This design was run with a modified .lib file in place of the original IHP SG13G2 PDK's. Gate delays, capacitances and power were changed (see the excerpt below), so these are not the results of the original IHP SG13G2. The PDK's .lef, .gds and wire RC files are unchanged.

--- config.mk ---
export PLATFORM = ihp-sg13g2
export DESIGN_NAME = logic_gate_scheduler
export DESIGN_NICKNAME = d
export VERILOG_FILES = /design/src/rtl/logic_gate_scheduler.sv
export SDC_FILE = /design/constraint.sdc
export NUM_CORES = 1
export LEC_CHECK = 0
export ABC_AREA = 1
export BUFFER_PORTS_ARGS = -buffer_cell sg13g2_buf_4
export CAP_MARGIN = 15
export CORE_AREA = 17 17 98 161
export CTS_BUF_LIST = sg13g2_buf_4 sg13g2_buf_8
export DETAILED_ROUTE_END_ITERATION = 10
export DIE_AREA = 0 0 115 178
export LIB_FILES = /design/modified/sg13g2_stdcell_typ_1p20V_25C.lib
export PLACE_DENSITY = 0.78
export SYNTH_ARGS = -nofsm -noshare
export SYNTH_HDL_FRONTEND = slang
export SYNTH_SLANG_ARGS = --single-unit
--- constraint.sdc ---
create_clock -name clk -period 1.01 [get_ports clk]
set_input_delay 0.0505 -clock clk [delete_from_list [all_inputs] [get_ports clk]]
set_output_delay 0.0505 -clock clk [all_outputs]
set_load 0.01 [all_outputs]
--- src/rtl/logic_gate_scheduler.sv ---
// rtl/logic_gate_scheduler.sv - round-robin shared bit-serial logic gate unit with tagged response
module logic_gate_scheduler #(
    parameter  int N_REQ = 4,
    parameter  int W     = 8,
    localparam int ID_W  = (N_REQ > 1) ? $clog2(N_REQ) : 1
) (
    input  logic               clk,
    input  logic               rst_n,
    input  logic [N_REQ-1:0]   req_valid,
    input  logic [3*N_REQ-1:0] req_op,
    input  logic [W*N_REQ-1:0] req_a,
    input  logic [W*N_REQ-1:0] req_b,
    output logic [N_REQ-1:0]   req_ready,
    output logic               resp_valid,
    input  logic               resp_ready,
    output logic [ID_W-1:0]    resp_id,
    output logic [W-1:0]       resp_data,
    output logic               resp_err,
    output logic               busy
);

    localparam int CNT_W = (W > 1) ? $clog2(W) : 1;
    localparam logic [2:0] OP_RSVD = 3'd7;

    typedef enum logic [1:0] {
        S_IDLE = 2'd0,
        S_EXEC = 2'd1,
        S_DONE = 2'd2
    } state_t;

    state_t            state_q, state_d;
    logic [ID_W-1:0]   rr_q, rr_d;
    logic [ID_W-1:0]   id_q, id_d;
    logic [2:0]        op_q, op_d;
    logic [W-1:0]      a_q, a_d;
    logic [W-1:0]      b_q, b_d;
    logic [W-1:0]      res_q, res_d;
    logic [CNT_W-1:0]  cnt_q, cnt_d;

    logic              win_found;
    logic [ID_W-1:0]   win_id;
    logic [ID_W-1:0]   scan_idx;
    int                scan_pos;
    logic [2:0]        sel_op;
    logic [W-1:0]      sel_a;
    logic [W-1:0]      sel_b;
    logic              accept;
    logic              last_bit;
    logic [ID_W-1:0]   id_next;

    logic              gate_a;
    logic              gate_b;
    logic              gate_y;
    logic [7:0]        op_dec;
    logic [7:0]        gate_terms;

    // Round-robin search starting at the pointer, wrapping at N_REQ.
    always_comb begin
        win_found = 1'b0;
        win_id    = '0;
        scan_pos  = 0;
        scan_idx  = '0;
        for (int k = 0; k < N_REQ; k++) begin
            scan_pos = int'(rr_q) + k;
            if (scan_pos >= N_REQ) begin
                scan_pos = scan_pos - N_REQ;
            end
            scan_idx = ID_W'(scan_pos);
            if (!win_found && req_valid[scan_idx]) begin
                win_found = 1'b1;
                win_id    = scan_idx;
            end
        end
    end

    always_comb begin
        sel_op = '0;
        sel_a  = '0;
        sel_b  = '0;
        for (int i = 0; i < N_REQ; i++) begin
            if (win_id == ID_W'(i)) begin
                sel_op = req_op[3*i +: 3];
                sel_a  = req_a[W*i +: W];
                sel_b  = req_b[W*i +: W];
            end
        end
    end

    assign accept   = (state_q == S_IDLE) && win_found;
    assign last_bit = (cnt_q == CNT_W'(W - 1));
    assign id_next  = (id_q == ID_W'(N_REQ - 1)) ? '0 : id_q + ID_W'(1);

    // Shared gate unit: one-hot opcode decode selects a single gate term.
    assign gate_a = a_q[cnt_q];
    assign gate_b = b_q[cnt_q];

    always_comb begin
        op_dec        = 8'b1 << op_q;
        gate_terms[0] = gate_a & gate_b;
        gate_terms[1] = gate_a | gate_b;
        gate_terms[2] = ~gate_a;
        gate_terms[3] = gate_a ^ gate_b;
        gate_terms[4] = ~(gate_a ^ gate_b);
        gate_terms[5] = ~(gate_a & gate_b);
        gate_terms[6] = ~(gate_a | gate_b);
        gate_terms[7] = 1'b0;
        gate_y        = |(op_dec & gate_terms);
    end

    always_ff @(posedge clk or negedge rst_n) begin
        if (!rst_n) begin
            state_q <= S_IDLE;
            rr_q    <= '0;
            id_q    <= '0;
            op_q    <= '0;
            a_q     <= '0;
            b_q     <= '0;
            res_q   <= '0;
            cnt_q   <= '0;
        end else begin
            state_q <= state_d;
            rr_q    <= rr_d;
            id_q    <= id_d;
            op_q    <= op_d;
            a_q     <= a_d;
            b_q     <= b_d;
            res_q   <= res_d;
            cnt_q   <= cnt_d;
        end
    end

    always_comb begin
        state_d = state_q;
        case (state_q)
            S_IDLE:  if (accept)     state_d = S_EXEC;
            S_EXEC:  if (last_bit)   state_d = S_DONE;
            S_DONE:  if (resp_ready) state_d = S_IDLE;
            default:                 state_d = S_IDLE;
        endcase
    end

    always_comb begin
        rr_d  = rr_q;
        id_d  = id_q;
        op_d  = op_q;
        a_d   = a_q;
        b_d   = b_q;
        res_d = res_q;
        cnt_d = cnt_q;
        case (state_q)
            S_IDLE: begin
                if (accept) begin
                    id_d  = win_id;
                    op_d  = sel_op;
                    a_d   = sel_a;
                    b_d   = sel_b;
                    res_d = '0;
                    cnt_d = '0;
                end
            end
            S_EXEC: begin
                res_d[cnt_q] = gate_y;
                cnt_d        = last_bit ? '0 : cnt_q + CNT_W'(1);
            end
            S_DONE: begin
                if (resp_ready) begin
                    rr_d  = id_next;
                    id_d  = '0;
                    op_d  = '0;
                    a_d   = '0;
                    b_d   = '0;
                    res_d = '0;
                end
            end
            default: ;
        endcase
    end

    // req_ready is gated by rst_n so every output reads 0 while reset is held.
    always_comb begin
        req_ready  = '0;
        resp_valid = 1'b0;
        resp_id    = '0;
        resp_data  = '0;
        resp_err   = 1'b0;
        busy       = 1'b0;
        case (state_q)
            S_IDLE: begin
                if (win_found && rst_n) begin
                    req_ready[win_id] = 1'b1;
                end
            end
            S_EXEC: begin
                busy = 1'b1;
            end
            S_DONE: begin
                busy       = 1'b1;
                resp_valid = 1'b1;
                resp_id    = id_q;
                resp_data  = res_q;
                resp_err   = (op_q == OP_RSVD);
            end
            default: ;
        endcase
    end

endmodule
--- ihp-sg13g2_excerpts/config.mk ---
# From ihp-sg13g2/config.mk (excerpt)
# The design's config.mk overrides what is set with ?=.
export DONT_USE_CELLS += \
sg13g2_lgcp_1 \
sg13g2_sighold \
sg13g2_slgcp_1 \
sg13g2_dfrbp_2
export IO_PLACER_V ?= Metal2
export IO_PLACER_H ?= Metal3
export MIN_ROUTING_LAYER    ?= Metal2
export MAX_ROUTING_LAYER    ?= Metal5
--- ihp-sg13g2_excerpts/tech.lef ---
# From ihp-sg13g2/lef/sg13g2_tech.lef (excerpt)
LAYER Metal2
  TYPE ROUTING ;
  DIRECTION VERTICAL ;
  PITCH 0.48 ;
  WIDTH 0.20 ;
END Metal2
LAYER Metal3
  TYPE ROUTING ;
  DIRECTION HORIZONTAL ;
  PITCH 0.42 ;
  WIDTH 0.20 ;
END Metal3
LAYER Metal4
  TYPE ROUTING ;
  DIRECTION VERTICAL ;
  PITCH 0.48 ;
  WIDTH 0.20 ;
END Metal4
LAYER Metal5
  TYPE ROUTING ;
  DIRECTION HORIZONTAL ;
  PITCH 0.42 ;
  WIDTH 0.20 ;
END Metal5
# From ihp-sg13g2/lef/sg13g2_stdcell.lef (excerpt)
SITE CoreSite
  CLASS CORE ;
  SIZE 0.48 BY 3.78 ;
END CoreSite
--- ihp-sg13g2_excerpts/setRC.tcl ---
# From ihp-sg13g2/setRC.tcl (excerpt)
# Resistance in kohm and capacitance in pF, per um of wire. Final timing uses extracted values instead.
set_layer_rc -layer Metal2 -resistance 2.53519E-03 -capacitance 1.69121E-04
set_layer_rc -layer Metal3 -resistance 1.54329E-03 -capacitance 1.82832E-04
set_layer_rc -layer Metal4 -resistance 6.31424E-04 -capacitance 1.66454E-04
set_layer_rc -layer Metal5 -resistance 6.84051E-04 -capacitance 8.57431E-05
set_wire_rc -signal -resistance 2.07259E-03 -capacitance 1.73072E-04
set_wire_rc -clock -resistance 2.48603E-03 -capacitance 1.44812E-04
--- ihp-sg13g2_excerpts/modified/cells.lib ---
/* modified .lib (not the original values) */
/* Excerpt of the modified library that the flow read. It holds, for a selection of cell families,
   the type with the most instances after synthesis (run 1). Some cells of the worst setup path
   after synthesis (run 1) are included. Some of that path's arcs have their delay table, with only
   the index points near the path's slews and loads. Of an arc's conditions, only those that set its
   delay on the path are kept. Further tables are examples, with their first few index points only.
   Everything else is left out. */
/* /design/modified/sg13g2_stdcell_typ_1p20V_25C.lib (modified) */
library (sg13g2_stdcell_typ_1p20V_25C) {
  delay_model : table_lookup;
  capacitive_load_unit (1,pf);
  leakage_power_unit : "1pW";
  time_unit : "1ns";
  voltage_unit : "1V";
  input_threshold_pct_fall : 50;
  input_threshold_pct_rise : 50;
  nom_voltage : 1.2;
  output_threshold_pct_fall : 50;
  output_threshold_pct_rise : 50;
  slew_lower_threshold_pct_fall : 20;
  slew_lower_threshold_pct_rise : 20;
  slew_upper_threshold_pct_fall : 80;
  slew_upper_threshold_pct_rise : 80;
  power_lut_template (POWER_7x7ds1) {
    variable_1 : input_transition_time;
    variable_2 : total_output_net_capacitance;
  }
  lu_table_template (TIMING_DELAY_7x7ds1) {
    variable_1 : input_net_transition;
    variable_2 : total_output_net_capacitance;
  }
  power_lut_template (passive_POWER_7x1ds1) {
    variable_1 : input_transition_time;
  }
  cell (sg13g2_a21oi_2) {
    area : 14.5152;
    cell_leakage_power : 171.709;
    pin (Y) {
      direction : "output";
      function : "!((A1*A2)+B1)";
      timing () {
        related_pin : "A1";
        timing_sense : negative_unate;
        timing_type : combinational;
        cell_rise (TIMING_DELAY_7x7ds1) {
          index_1 ("0.0186, 0.0966, 0.174");
          index_2 ("0.001, 0.0468, 0.078");
          values ( \
            "0.0260404, 0.108897, 0.164091", \
            "0.0410517, 0.128645, 0.184119", \
            "0.0489462, 0.145193, 0.201365" \
          );
        }
      }
    }
    pin (A1) {
      direction : "input";
      capacitance : 0.00587117;
    }
    pin (A2) {
      direction : "input";
      capacitance : 0.00614108;
    }
    pin (B1) {
      direction : "input";
      capacitance : 0.00569651;
    }
  }
  cell (sg13g2_and2_1) {
    area : 9.072;
    cell_leakage_power : 141.738;
    pin (X) {
      direction : "output";
      function : "(A*B)";
      timing () {
        related_pin : "A";
        timing_sense : positive_unate;
        timing_type : combinational;
        cell_rise (TIMING_DELAY_7x7ds1) {
          index_1 ("0.0186, 0.0966, 0.174");
          index_2 ("0.001, 0.0234, 0.039");
          values ( \
            "0.0503861, 0.102662, 0.135877", \
            "0.0748503, 0.127866, 0.161023", \
            "0.0909044, 0.144548, 0.177876" \
          );
        }
      }
    }
    pin (A) {
      direction : "input";
      capacitance : 0.00211032;
    }
    pin (B) {
      direction : "input";
      capacitance : 0.00210498;
    }
  }
  cell (sg13g2_buf_8) {
    area : 23.5872;
    cell_leakage_power : 387.906;
    pin (X) {
      direction : "output";
      function : "A";
      timing () {
        related_pin : "A";
        timing_sense : positive_unate;
        timing_type : combinational;
        cell_rise (TIMING_DELAY_7x7ds1) {
          index_1 ("0.0186, 0.0966");
          index_2 ("0.001, 0.1872");
          values ( \
            "0.0497247, 0.114553", \
            "0.0833739, 0.149249" \
          );
        }
      }
      internal_power () {
        related_pin : "A";
        rise_power (POWER_7x7ds1) {
          index_1 ("0.0186, 0.0966");
          index_2 ("0.001, 0.1872");
          values ( \
            "0.0313701, 0.0349579", \
            "0.0307522, 0.0332347" \
          );
        }
      }
    }
    pin (A) {
      direction : "input";
      capacitance : 0.00719526;
    }
  }
  cell (sg13g2_dfrbpq_1) {
    area : 48.9888;
    cell_leakage_power : 459.464;
    pin (Q) {
      direction : "output";
      function : "IQ";
      timing () {
        related_pin : "CLK";
        timing_sense : non_unate;
        timing_type : rising_edge;
        cell_rise (TIMING_DELAY_7x7ds1) {
          index_1 ("0.0186, 0.0966");
          index_2 ("0.001, 0.0234");
          values ( \
            "0.107855, 0.152874", \
            "0.133779, 0.179194" \
          );
        }
      }
    }
    pin (CLK) {
      direction : "input";
      capacitance : 0.00312974;
      internal_power () {
        rise_power (passive_POWER_7x1ds1) {
          index_1 ("0.0186, 0.0966, 0.174");
          values ( \
            "0.00640714, 0.00618309, 0.0061984" \
          );
        }
      }
    }
    pin (D) {
      direction : "input";
      capacitance : 0.00160417;
    }
    pin (RESET_B) {
      direction : "input";
      capacitance : 0.00574793;
    }
    ff (IQ,IQN) {
      clear : "RESET_B'";
      clocked_on : "CLK";
      next_state : "D";
    }
  }
  cell (sg13g2_inv_1) {
    area : 5.4432;
    cell_leakage_power : 47.2524;
    pin (Y) {
      direction : "output";
      function : "!(A)";
    }
    pin (A) {
      direction : "input";
      capacitance : 0.00338359;
    }
  }
  cell (sg13g2_inv_8) {
    area : 18.144;
    pin (Y) {
      direction : "output";
      function : "!(A)";
      timing () {
        related_pin : "A";
        timing_sense : negative_unate;
        timing_type : combinational;
        cell_fall (TIMING_DELAY_7x7ds1) {
          index_1 ("0.0186, 0.0966, 0.174");
          index_2 ("0.001, 0.1872");
          values ( \
            "0.0132278, 0.060021", \
            "0.0258004, 0.0978454", \
            "0.0321374, 0.126021" \
          );
        }
      }
    }
    pin (A) {
      direction : "input";
      capacitance : 0.0264918;
    }
  }
  cell (sg13g2_nand2_1) {
    area : 7.2576;
    cell_leakage_power : 73.9335;
    pin (Y) {
      direction : "output";
      function : "!(A*B)";
      internal_power () {
        related_pin : "B";
        rise_power (POWER_7x7ds1) {
          index_1 ("0.0186, 0.0966");
          index_2 ("0.001, 0.0234, 0.039");
          values ( \
            "0.00189897, 0.0020426, 0.00201857", \
            "0.00175046, 0.00191008, 0.00191514" \
          );
        }
      }
    }
    pin (A) {
      direction : "input";
      capacitance : 0.00288593;
    }
    pin (B) {
      direction : "input";
      capacitance : 0.00297812;
    }
  }
  cell (sg13g2_nand3_1) {
    area : 9.072;
    pin (Y) {
      direction : "output";
      function : "!(A*B*C)";
      timing () {
        related_pin : "A";
        timing_sense : negative_unate;
        timing_type : combinational;
        cell_rise (TIMING_DELAY_7x7ds1) {
          index_1 ("0.0186, 0.0966");
          index_2 ("0.001, 0.0234");
          values ( \
            "0.0148588, 0.0518446", \
            "0.0285906, 0.0767734" \
          );
        }
      }
    }
    pin (A) {
      direction : "input";
      capacitance : 0.00287977;
    }
    pin (B) {
      direction : "input";
      capacitance : 0.00300949;
    }
    pin (C) {
      direction : "input";
      capacitance : 0.00297917;
    }
  }
  cell (sg13g2_nor2_2) {
    area : 10.8864;
    cell_leakage_power : 96.1994;
    pin (Y) {
      direction : "output";
      function : "!(A+B)";
      timing () {
        related_pin : "A";
        timing_sense : negative_unate;
        timing_type : combinational;
        cell_rise (TIMING_DELAY_7x7ds1) {
          index_1 ("0.0186, 0.0966");
          index_2 ("0.001, 0.0234, 0.039");
          values ( \
            "0.0405764, 0.109389, 0.156107", \
            "0.0646099, 0.141005, 0.188543" \
          );
        }
      }
    }
    pin (A) {
      direction : "input";
      capacitance : 0.00620955;
    }
    pin (B) {
      direction : "input";
      capacitance : 0.00599662;
    }
  }
  cell (sg13g2_o21ai_1) {
    area : 9.072;
    cell_leakage_power : 103.845;
    pin (Y) {
      direction : "output";
      function : "!((A1+A2)*B1)";
      timing () {
        related_pin : "B1";
        timing_sense : negative_unate;
        timing_type : combinational;
        when : "(!A1 * A2)";
        cell_rise (TIMING_DELAY_7x7ds1) {
          index_1 ("0.0186, 0.0966, 0.174");
          index_2 ("0.001, 0.0234");
          values ( \
            "0.01861, 0.0737427", \
            "0.0354943, 0.104552", \
            "0.0443837, 0.130249" \
          );
        }
      }
    }
    pin (A1) {
      direction : "input";
      capacitance : 0.00411329;
    }
    pin (A2) {
      direction : "input";
      capacitance : 0.00407553;
    }
    pin (B1) {
      direction : "input";
      capacitance : 0.00391575;
    }
  }
  cell (sg13g2_xnor2_1) {
    area : 14.5152;
    cell_leakage_power : 111.017;
    pin (Y) {
      direction : "output";
      function : "!(A^B)";
      timing () {
        related_pin : "A";
        timing_sense : non_unate;
        timing_type : combinational;
        cell_rise (TIMING_DELAY_7x7ds1) {
          index_1 ("0.0186, 0.0966");
          index_2 ("0.001, 0.0234");
          values ( \
            "0.0380773, 0.13049", \
            "0.0573565, 0.153008" \
          );
        }
      }
    }
    pin (A) {
      direction : "input";
      capacitance : 0.00663371;
    }
    pin (B) {
      direction : "input";
      capacitance : 0.00600421;
    }
  }
}
# results with the modified .lib
The excerpt's cells in the synthesized netlist (run 1) --
Cells by type:
- nand2_1 | number 140, area 1016.1 µm²
- nand3_1 | number 103, area 934.4 µm²
- inv_1 | number 55, area 299.4 µm²
- dfrbpq_1 | number 36, area 1763.6 µm²
- buf_8 | number 20, area 471.7 µm²
- o21ai_1 | number 13, area 117.9 µm²
- a21oi_2 | number 5, area 72.6 µm²
- xnor2_1 | number 2, area 29.0 µm²
- nor2_2 | number 2, area 21.8 µm²
- inv_8 | number 1, area 18.1 µm²
- and2_1 | number 1, area 9.1 µm²
- types not in the excerpt (14) | number 114, area 1337.1 µm²
- all cells | number 492, area 6090.9 µm²

Cell delays on the worst setup path before layout (run 1) --
Ideal clock, no wire load.
Launch: path kind reg2reg, launch clock arrival 0.0000 ns
Arcs:
- dfrbpq_1 | arc CLK->Q, transitions rise->rise, input transition 0.0000 ns, load capacitance 0.0146 pF, arc delay 0.1289 ns
- buf_16 | arc A->X, transitions rise->rise, input transition 0.0478 ns, load capacitance 0.0550 pF, arc delay 0.0719 ns
- inv_8 | arc A->Y, transitions rise->fall, input transition 0.0256 ns, load capacitance 0.0311 pF, arc delay 0.0223 ns
- nand2_1 | arc A->Y, transitions fall->rise, input transition 0.0161 ns, load capacitance 0.0057 pF, arc delay 0.0205 ns
- nand2_2 | arc A->Y, transitions rise->fall, input transition 0.0190 ns, load capacitance 0.0120 pF, arc delay 0.0303 ns
- inv_2 | arc A->Y, transitions fall->rise, input transition 0.0276 ns, load capacitance 0.0088 pF, arc delay 0.0262 ns
- nand2b_2 | arc B->Y, transitions rise->fall, input transition 0.0224 ns, load capacitance 0.0051 pF, arc delay 0.0218 ns
- nand2b_1 | arc A_N->Y, transitions fall->fall, input transition 0.0184 ns, load capacitance 0.0067 pF, arc delay 0.0504 ns
- nand3_1 | arc A->Y, transitions fall->rise, input transition 0.0317 ns, load capacitance 0.0073 pF, arc delay 0.0281 ns
- buf_8 | arc A->X, transitions rise->rise, input transition 0.0298 ns, load capacitance 0.0334 pF, arc delay 0.0658 ns
- and2_1 | arc A->X, transitions rise->rise, input transition 0.0271 ns, load capacitance 0.0073 pF, arc delay 0.0678 ns
- buf_8 | arc A->X, transitions rise->rise, input transition 0.0333 ns, load capacitance 0.0176 pF, arc delay 0.0619 ns
- buf_8 | arc A->X, transitions rise->rise, input transition 0.0205 ns, load capacitance 0.0293 pF, arc delay 0.0604 ns
- nand2_1 | arc A->Y, transitions rise->fall, input transition 0.0250 ns, load capacitance 0.0038 pF, arc delay 0.0255 ns
- o21ai_1 | arc B1->Y, transitions fall->rise, input transition 0.0210 ns, load capacitance 0.0016 pF, arc delay 0.0206 ns
End of the path: arrival 0.7025 ns, required time 0.9261 ns, slack 0.2236 ns

# results with the modified .lib
==> impl_metrics.csv, run 1 <==
group,metric,value,unit
outcome,outcome,"finished, violations left",
outcome,violations,"negative setup slack",
synth,synth.distinct_cells,25,
clocking,clk_latency,140,ps
finish,multi_input_area,3348,µm²
power,powerDensity,1255,nW/µm²
finish,syn_to_final_growth,35.24,%
sta,fin_crit_sh,1.054,
clocking,cts.sinks,36,
global_route,grt_overflow,0,
placement,hpwlAfterDp,11700,µm
worst_setup_path,crit_chain,"buf_2 -> xnor2_1 -> nand2_2 -> nand2_2 -> inv_2 -> nand2_2 -> nand2_2 -> a21oi_2 -> buf_8 -> nand3_1 -> inv_1 -> buf_4",
worst_setup_path,critPathBufInv,5,
clocking,tritoncts,"built",
finish,regArea,1765,µm²
detailed_routing,vias_per_cell,5.808,
finish,nFillCells,538,
worst_setup_path,cpMostUsedCell,"nand2_2",
floorplan,tap-cell-count,0,
min_path,min_path_type,"in2reg",
synth,synthCells,492,
sta,fin_skew,3.132,ps
placement,pre_cts_slack,-30.98,ps
clocking,cts.reportedPaths.clkPinSlew,30,ps
finish,final_cell_mix,"135 x nand2_1, 103 x nand3_1, 97 x buf_4, 55 x nand2_2, 51 x inv_1",
power,peakVddDrop,52.90,mV
global_route,grt_pass1_vias,3541,
detailed_routing,drt_iter0_markers,253,
sta,relSlewSlack,0.9101,
placement,routabilityCongestion,0.5768,
worst_setup_path,required,960,ps
placement,io_buffers,99,
detailed_routing,ant_nets,0,
run,maxCapViolations,0,
clocking,cts_htree_levels,3,
detailed_routing,wirelength,14990,µm
floorplan,dieArea,20470,µm²
placement,place_inst,618,
detailed_routing,wire_per_inst,22.81,µm
detailed_routing,drc_errors,0,
floorplan,pin_count,100,
worst_setup_path,worst_setup_path_start_kind,"register",
sta,hold_viol,0,
power,switching_share,0.4496,
detailed_routing,route.metal3.wl,5274,µm
floorplan,die_h,178,µm
detailed_routing,dr.pass1.iters,4,
worst_setup_path,critPathMaxStageDelay,170,ps
finish,num_antenna_cells,0,
synth,syn_area,6091,µm²
power,comb_power_share,0.724,
synth,ys_seq_area_frac,0.2895,
synth,ys_warn_count,1,
detailed_routing,metal2_length,8230,µm
finish,layout_commonest_cell,"nand2_1",
sta,drv_fanout,0,
power,p_int,5.690,mW
finish,nets,738,
worst_setup_path,crit_arrival,1010,ps
power,clkPwrFrac,0.092,
synth,syn_nets,575,
floorplan,core,11280,µm²
synth,synth-main-ff-cell,"dfrbpq_1",
clocking,clock_path_buffers,2,
power,leakagePower,171.1,nW
worst_setup_path,cp_slowest_cell,"dfrbpq_2",
sta,finalSetupViolCount,11,
finish,drive_gt1_frac,0.3836,
worst_setup_path,crit_family,"buffers and inverters",
detailed_routing,vias,3816,
clocking,clk_root_buffer_cell,"buf_8",
sta,worst_slew_pin_slew,225.4,ps
power,seqPwrFrac,0.184,
clocking,cts_inserted_buffers,9,
global_route,grt_max_degree,9,
global_route,track_usage,0.09689,
worst_setup_path,critical_path_class,"reg2out",
sta,rsz0062_at_grt,"yes",
detailed_routing,wl_metal4,1460,µm
sta,period_needed,1065,ps
finish,instances_no_fill,657,
detailed_routing,top_layer,"Metal5",
worst_setup_path,end_kind,"primary output",
synth,syn_avg_cell_area,12.38,µm²
sta,final_max_slew_viol_count,0,
synth,ys_ff_latch,36,
sta,maxClockFrequency,939.4,MHz
sta,final.setup.worst_slack,-54.53,ps
floorplan,rows,37,
worst_setup_path,cp_max_fo,8,
floorplan,start_util,0.5401,
power,p_sw,4.649,mW
floorplan,chipWidth,115,µm
global_route,grt_pass1_wl,22260,µm
global_route,antenna_found_initial,0,
power groups by stage:
stage          clock, mW  combinational (mW)  sequential (mW)
2_1_floorplan          0                5.25             1.78
3_3_place_gp           0                5.54             1.89
3_5_place_dp           0                5.71             1.91
4_1_cts            0.975                6.03             1.90
5_1_grt             1.03                8.16             1.95
6_report           0.952                7.48             1.90
final timing paths:
path                            start           end  slack (ps)  cells after the start
max in group asynchronous       rst_n        a_q[1]         560                      3
max                           rr_q[0]  req_ready[1]         -50                     12
min in group asynchronous       rst_n       rr_q[0]          50                      1
min reg2reg                  res_q[7]      res_q[7]         180                      2
max reg2reg                   rr_q[0]       op_q[1]         -30                     18
min                        resp_ready    state_q[1]          30                      2
area by class of cell:
| class | instances | area share |
|---|---|---|
| multi-input cells | 363 | 0.4064 |
| repair buffers | 181 | 0.3022 |
| flip-flops and latches | 36 | 0.2143 |
| inverters | 64 | 0.04868 |
| clock buffers | 9 | 0.02577 |
| clock inverters | 4 | 0.002643 |
flip-flops by register name (all words and copies together), names as in the netlist:
name,count
res_q,8
b_q,8
a_q,8
cnt_q,3
id_q,2
state_q,2
op_q,3
rr_q,2
per-stage QoR:
stage	utilization	hold slack [ps]	TNS (ps)	instance area (µm²)	power (mW)
2_1_floorplan	-	106.4	0	6091	7.033
3_3_place_gp	0.6509	175.4	0	7341	7.435
3_5_place_dp	0.6509	175.1	-204.0	7341	7.623
4_1_cts	0.6832	21.47	0	7706	8.911
5_1_grt	0.7304	14.83	-1642	8237	11.14
6_report	0.7304	29.67	-254.4	8237	10.34
cell families after synthesis:
logic type,Yosys count,synth area share
AOI/OAI and AO/OA,24,0.04080
xor gates and xnor gates,2,0.004766
DFF,36,0.2895
buffers and inverters,93,0.1650
and+or+nand+nor,337,0.4999
cells in the mapped netlist, types with 2 or more instances:
master,instances,area (µm²)
inv_2,5,36.29
buf_4,6,87.09
a21oi_2,5,72.58
buf_1,2,14.52
nand4_1,11,119.8
nand2b_2,23,333.8
o21ai_1,13,117.9
dfrbpq_1,36,1764
a22oi_1,2,21.70
nand2_1,140,1016
nor2_2,2,21.77
nor2_1,2,14.52
a21oi_1,4,36.29
nand2b_1,3,27.22
inv_4,3,32.66
inv_1,55,299.4
xnor2_1,2,29.03
nand2_2,50,544.3
buf_8,20,471.7
nand3_1,103,934.4
metal layers:
layer,track usage,vias up
Metal2,0.2711,1674
Metal4,0.007230,3
Metal5,0,-
Metal1,-,1926
Metal3,0.1243,213
repair_timing:
item	CTS	global route
hold buffers	0	0
setup endpoints to repair	17	21
resized for setup	14	62
pin swaps	3	21
setup buffers	8	19
worst reg2reg max path, delay by kind of cell, from the launching register on:
kind / cells / stage delay [ps]
buf+inv: 6 / 350
flops: 1 / 170
simple gates: 11 / 330
xor+xnor: 1 / 90
Power figures use the tool's default switching activity.
==> run 2: changes to the inputs <==
--- a/config.mk
+++ b/config.mk
@@ -8,12 +8,13 @@
 export ABC_AREA = 1
 export BUFFER_PORTS_ARGS = -buffer_cell sg13g2_buf_4
 export CAP_MARGIN = 15
-export CORE_AREA = 17 17 98 161
+export CORE_AREA = 17 17 101 166
 export CTS_BUF_LIST = sg13g2_buf_4 sg13g2_buf_8
 export DETAILED_ROUTE_END_ITERATION = 10
-export DIE_AREA = 0 0 115 178
+export DIE_AREA = 0 0 118 183
 export LIB_FILES = /design/modified/sg13g2_stdcell_typ_1p20V_25C.lib
-export PLACE_DENSITY = 0.78
+export PLACE_DENSITY = 0.79
+export SLEW_MARGIN = 20
 export SYNTH_ARGS = -nofsm -noshare
 export SYNTH_HDL_FRONTEND = slang
 export SYNTH_SLANG_ARGS = --single-unit
==> constraint.sdc (replaced) <==
create_clock -name clk -period 0.9 [get_ports clk]
set_input_delay 0.045 -clock clk [delete_from_list [all_inputs] [get_ports clk]]
set_output_delay 0.045 -clock clk [all_outputs]
set_load 0.01 [all_outputs]
# results with the modified .lib
==> impl_metrics.csv, run 2 (same netlist as run 1, synthesis figures left out) <==
group,metric,value,unit
min_path,whs_path_depth,2,
floorplan,pin_count,100,
global_route,antenna_found_initial,0,
sta,final.setup.worst_slack,-116.5,ps
placement,hpwlAfterDp,12040,µm
worst_setup_path,end_kind,"primary output",
global_route,grt_pass1_vias,3583,
finish,largestRegisters,"a_q x8, b_q x8, res_q x8",
sta,period_needed,1016,ps
sta,finalSetupViolCount,35,
finish,syn_to_final_growth,40.39,%
min_path,hp-start,"resp_ready",
finish,final_cell_mix,"130 x nand2_1, 103 x nand3_1, 97 x buf_4, 60 x nand2_2, 48 x inv_1",
finish,multi_input_area,3375,µm²
floorplan,chipWidth,118,µm
detailed_routing,wl_metal4,874,µm
worst_setup_path,rr_startpoint,"rr_q[0]",
clocking,clk_root_buffer_cell,"buf_8",
finish,num_antenna_cells,0,
worst_setup_path,reg2reg_depth,17,
worst_setup_path,critical_path_class,"reg2out",
worst_setup_path,required,850,ps
clocking,cts_inserted_buffers,9,
detailed_routing,metal2_length,8800,µm
worst_setup_path,crit_family,"buffers and inverters",
sta,hold_viol,0,
worst_setup_path,critPathBufInv,7,
clocking,clk_latency,140,ps
floorplan,core,12000,µm²
floorplan,rows,38,
worst_setup_path,crit_end,"req_ready[1]",
power,seqPwrFrac,0.179,
power,comb_power_share,0.732,
detailed_routing,drt_iter0_markers,282,
power,finalPower,12.03,mW
worst_setup_path,cpMostUsedCell,"nand2_2",
worst_setup_path,cp_max_fo,6,
worst_setup_path,cp.depth,15,
sta,fin_crit_sh,1.129,
detailed_routing,top_layer,"Metal5",
detailed_routing,wirelength,14970,µm
worst_setup_path,timing.rr.end,"a_q[7]",
sta,final_max_slew_viol_count,0,
sta,drv_fanout,0,
placement,pre_cts_slack,-74.72,ps
worst_setup_path,worst_setup_path_start_kind,"register",
floorplan,dieArea,21590,µm²
sta,worst_slew_pin_slew,230.4,ps
outcome,outcome,"finished, violations left",
detailed_routing,route.metal3.wl,5286,µm
detailed_routing,vias_per_cell,5.693,
global_route,track_usage,0.09298,
worst_setup_path,cp_slowest_cell,"dfrbpq_2",
detailed_routing,wire_per_inst,22.27,µm
global_route,grt_overflow,0,
outcome,violations,"negative setup slack",
power,switching_share,0.4398,
floorplan,tap-cell-count,0,
worst_setup_path,reg2reg_setup_slack,-110,ps
finish,regArea,1767,µm²
power,powerDensity,1407,nW/µm²
finish,nets,753,
worst_setup_path,critPathMaxStageDelay,150,ps
floorplan,start_util,0.5077,
worst_setup_path,crit_arrival,970,ps
floorplan,die_h,183,µm
detailed_routing,drc_errors,0,
power,peakVddDrop,18.46,mV
detailed_routing,dr.pass1.iters,4,
power,p_int,6.737,mW
sta,whs,29.13,ps
global_route,grt_pass1_wl,22700,µm
detailed_routing,ant_nets,0,
power,p_sw,5.290,mW
clocking,clock_path_buffers,2,
placement,io_buffers,99,
finish,drive_gt1_frac,0.4211,
sta,relSlewSlack,0.9081,
power,leakagePower,192.4,nW
clocking,cts.sinks,36,
worst_setup_path,crit_chain,"buf_8 -> inv_8 -> nand2_2 -> nand2_2 -> buf_2 -> nand2_2 -> nand2_2 -> inv_2 -> nand2_2 -> nand2_2 -> a21oi_2 -> buf_8 -> nand3_1 -> inv_1 -> buf_8",
sta,fin_skew,1.618,ps
detailed_routing,vias,3826,
sta,rsz0062_at_grt,"yes",
worst_setup_path,crit_path_start,"rr_q[0]",
clocking,cts_htree_levels,3,
placement,routabilityCongestion,0.5648,
finish,layout_commonest_cell,"nand2_1",
run,maxCapViolations,0,
power,clkPwrFrac,0.089,
global_route,grt_max_degree,9,
min_path,min_path_type,"in2reg",
sta,maxClockFrequency,983.8,MHz
clocking,tritoncts,"built",
finish,nFillCells,569,
clocking,cts.reportedPaths.clkPinSlew,20,ps
run 2: cell types whose count changed in the layout (fill, tap and decap cells not counted), moves of 3 or more:
cell / previous run / this run
buf_1: 44 / 39
buf_2: 20 / 28
buf_8: 24 / 38
inv_1: 51 / 48
nand2_1: 135 / 130
nand2_2: 55 / 60
run 2: per-stage QoR:
step	setup TNS (ps)	std cells	area [µm²]	utilization
after floorplan	0	492	6091	-
after global placement	-620.3	641	7544	0.6289
after detailed placement	-1369	641	7544	0.6289
after CTS	-1205	662	8185	0.6822
after global routing	-4860	672	8551	0.7128
final	-2420	672	8551	0.7128
run 2: what timing repair did:
action,in CTS,in global routing
resized for setup,48,50
setup buffers,9,17
endpoints found under the setup margin,32,38
hold buffers,0,0
pin swaps,30,22
run 2: per-layer routing:
layer | vias up | global-route usage
Metal5 | - | 0
Metal4 | 2 | 0.001301
Metal3 | 164 | 0.1155
Metal2 | 1715 | 0.2749
Metal1 | 1945 | -
run 2: layout make-up:
| class | count | share of cell area |
|---|---|---|
| clock inverters | 4 | 0.002546 |
| inverters | 64 | 0.04795 |
| multi-input cells | 363 | 0.3947 |
| repair buffers | 196 | 0.3234 |
| clock buffers | 9 | 0.02482 |
| flip-flops and latches | 36 | 0.2067 |
run 2: worst min path at each step:
| stage | to | slack, ps |
|---|---|---|
| floorplan | state_q[1] | 100 |
| global placement | state_q[1] | 170 |
| detailed placement | state_q[1] | 170 |
| CTS | state_q[1] | 20 |
| global route | state_q[1] | 20 |
| finish | state_q[1] | 30 |
run 2: power groups by stage:
stage	Combinational, mW	Sequential [mW]	Clock [mW]
2_1_floorplan	5.90	2.00	0
3_3_place_gp	6.52	2.12	0
3_5_place_dp	6.75	2.15	0
4_1_cts	7.66	2.15	1.09
5_1_grt	9.56	2.21	1.16
6_report	8.80	2.16	1.07
==> run 3: changes to the inputs <==
--- a/config.mk
+++ b/config.mk
@@ -8,10 +8,10 @@
 export ABC_AREA = 1
 export BUFFER_PORTS_ARGS = -buffer_cell sg13g2_buf_4
 export CAP_MARGIN = 15
-export CORE_AREA = 17 17 101 166
+export CORE_AREA = 17 17 116 144
 export CTS_BUF_LIST = sg13g2_buf_4 sg13g2_buf_8
 export DETAILED_ROUTE_END_ITERATION = 10
-export DIE_AREA = 0 0 118 183
+export DIE_AREA = 0 0 133 161
 export LIB_FILES = /design/modified/sg13g2_stdcell_typ_1p20V_25C.lib
 export PLACE_DENSITY = 0.79
 export SLEW_MARGIN = 20
# results with the modified .lib
==> impl_metrics.csv, run 3 (same netlist as run 1, synthesis figures left out) <==
group,metric,value,unit
sta,fin_crit_sh,1.212,
floorplan,chipWidth,133,µm
sta,period_needed,1091,ps
sta,final.setup.worst_slack,-191.0,ps
sta,rsz0062_at_grt,"yes",
worst_setup_path,crit_chain,"buf_8 -> inv_8 -> nand2_2 -> nand2_2 -> buf_1 -> nand4_1 -> buf_2 -> nand2_2 -> buf_8 -> buf_8 -> nand3_1 -> inv_1 -> buf_8",
detailed_routing,vias,3733,
sta,relSlewSlack,0.9141,
floorplan,dieArea,21410,µm²
finish,num_antenna_cells,0,
detailed_routing,wirelength,14320,µm
worst_setup_path,crit_arrival,1050,ps
power,comb_power_share,0.752,
worst_setup_path,cp_max_fo,8,
placement,io_buffers,99,
worst_setup_path,crit_family,"buffers and inverters",
sta,fin_skew,6.843,ps
floorplan,core,12270,µm²
finish,layout_commonest_cell,"nand2_1",
floorplan,start_util,0.4962,
sta,worst_slew_pin_slew,215.4,ps
clocking,cts_inserted_buffers,9,
detailed_routing,wire_per_inst,21.28,µm
worst_setup_path,critical_path_class,"reg2out",
outcome,violations,"negative setup slack",
finish,final_cell_mix,"131 x nand2_1, 107 x buf_4, 103 x nand3_1, 59 x nand2_2, 51 x inv_1",
clocking,cts.sinks,36,
global_route,grt_pass1_vias,3688,
run,maxCapViolations,0,
power,switching_share,0.4511,
worst_setup_path,cp_slowest_cell,"dfrbpq_2",
sta,drv_fanout,0,
power,p_sw,5.122,mW
power,powerDensity,1343,nW/µm²
sta,fin_setup_tns,-2022,ps
clocking,clock_path_buffers,2,
floorplan,die_h,161,µm
placement,hpwlAfterDp,11460,µm
sta,whs,61.92,ps
worst_setup_path,required,850,ps
detailed_routing,dr.pass1.iters,4,
worst_setup_path,critPathMaxStageDelay,140,ps
detailed_routing,route.metal3.wl,5441,µm
worst_setup_path,cpMostUsedCell,"buf_8",
sta,finalSetupViolCount,30,
power,p_int,6.233,mW
detailed_routing,drc_errors,0,
global_route,grt_max_degree,9,
global_route,grt_pass1_wl,22200,µm
power,seqPwrFrac,0.187,
worst_setup_path,worst_setup_path_start_kind,"register",
power,clkPwrFrac,0.061,
finish,nets,754,
clocking,tritoncts,"built",
floorplan,tap-cell-count,0,
detailed_routing,vias_per_cell,5.547,
detailed_routing,drt_iter0_markers,336,
finish,drive_gt1_frac,0.4056,
power,peakVddDrop,12.46,mV
sta,maxClockFrequency,916.6,MHz
floorplan,rows,33,
outcome,outcome,"finished, violations left",
global_route,track_usage,0.09002,
clocking,cts.reportedPaths.clkPinSlew,40,ps
worst_setup_path,end_kind,"primary output",
power,leakagePower,201.3,nW
finish,syn_to_final_growth,38.81,%
worst_setup_path,critPathBufInv,8,
clocking,clk_latency,190,ps
detailed_routing,wl_metal4,792,µm
sta,final_max_slew_viol_count,0,
detailed_routing,metal2_length,8073,µm
global_route,grt_overflow,0,
sta,hold_viol,0,
min_path,min_path_type,"in2reg",
finish,largestRegisters,"a_q x8, b_q x8, res_q x8",
clocking,cts_htree_levels,3,
clocking,clk_root_buffer_cell,"buf_4",
detailed_routing,ant_nets,0,
placement,routabilityCongestion,0.5648,
global_route,antenna_found_initial,0,
floorplan,pin_count,100,
==> run 3: changes by cell type in the layout (fill, tap and decap cells not counted), sizes merged <==
cell,before,now
dlygate4sd3,0,2
buf,205,204
==> run 3: layer usage <==
metal,vias to the layer above,GRT usage,share of wire
Metal1,1948,-,-
Metal2,1646,0.2472,0.56
Metal3,137,0.1270,0.38
Metal4,2,0.0002174,0.055
Metal5,-,0,0.0012
==> run 3: worst register-to-register path, stage by stage, from the launching register on <==
cell and delay, ps:
dfrbpq_2 140, buf_8 70, inv_8 30, nand2_2 20, nand2_2 20, buf_1 60, nand4_1 90, buf_2 90
inv_2 20, a21oi_2 30, buf_8 80, buf_16 70, buf_16 60, nand3_1 20, nand2_1 30, inv_1 40
nand2b_2 30, nand2_2 20, nand2_2 20
==> run 3: area by class of cell <==
type | count | area [µm²]
clock inverters | 4 | 21.77
fillers | 619 | 3819
inverters | 64 | 411.9
multi-input cells | 363 | 3366
clock buffers | 9 | 130.6
repair buffers | 197 | 2754
flip-flops and latches | 36 | 1771
==> run 3: per-stage QoR <==
step	setup WS, ps	utilization	total power [mW]	instance area, µm²	std cells
4_1_cts	-152.0	0.6594	10.36	8094	669
3_3_place_gp	-36.95	0.6163	8.668	7564	646
2_1_floorplan	113.6	-	7.893	6091	492
3_5_place_dp	-79.51	0.6163	8.903	7564	646
5_1_grt	-294.6	0.6888	12.38	8455	673
6_report	-191.0	0.6888	11.36	8455	673
==> run 3: final timing paths <==
check | startpoint | endpoint | slack, ps | cells after the start
worst max-delay path | rr_q[0] | req_ready[2] | -190 | 13
worst min-delay path | req_a[30] | a_q[6] | 60 | 7
worst max register to register | rr_q[0] | b_q[4] | -130 | 18
worst min register to register | res_q[4] | res_q[4] | 180 | 2
max in group asynchronous | rst_n | b_q[6] | 200 | 4
min in group asynchronous | rst_n | rr_q[0] | 340 | 2
==> run 3: repair_timing <==
item | CTS | global route
hold buffers | 1 | 1
endpoints found under the hold margin | 1 | 1
setup endpoints to repair | 24 | 42
pin swaps | 23 | 19
gates resized for setup | 45 | 56
setup buffers | 16 | 8
==> run 3: power by group through the flow <==
stage	Clock (mW)	Sequential [mW]	Combinational, mW
global route	0.788	2.18	9.41
global placement	0	2.10	6.57
detailed placement	0	2.12	6.79
floorplan	0	2.00	5.90
CTS	0.717	2.12	7.52
finish	0.693	2.13	8.54
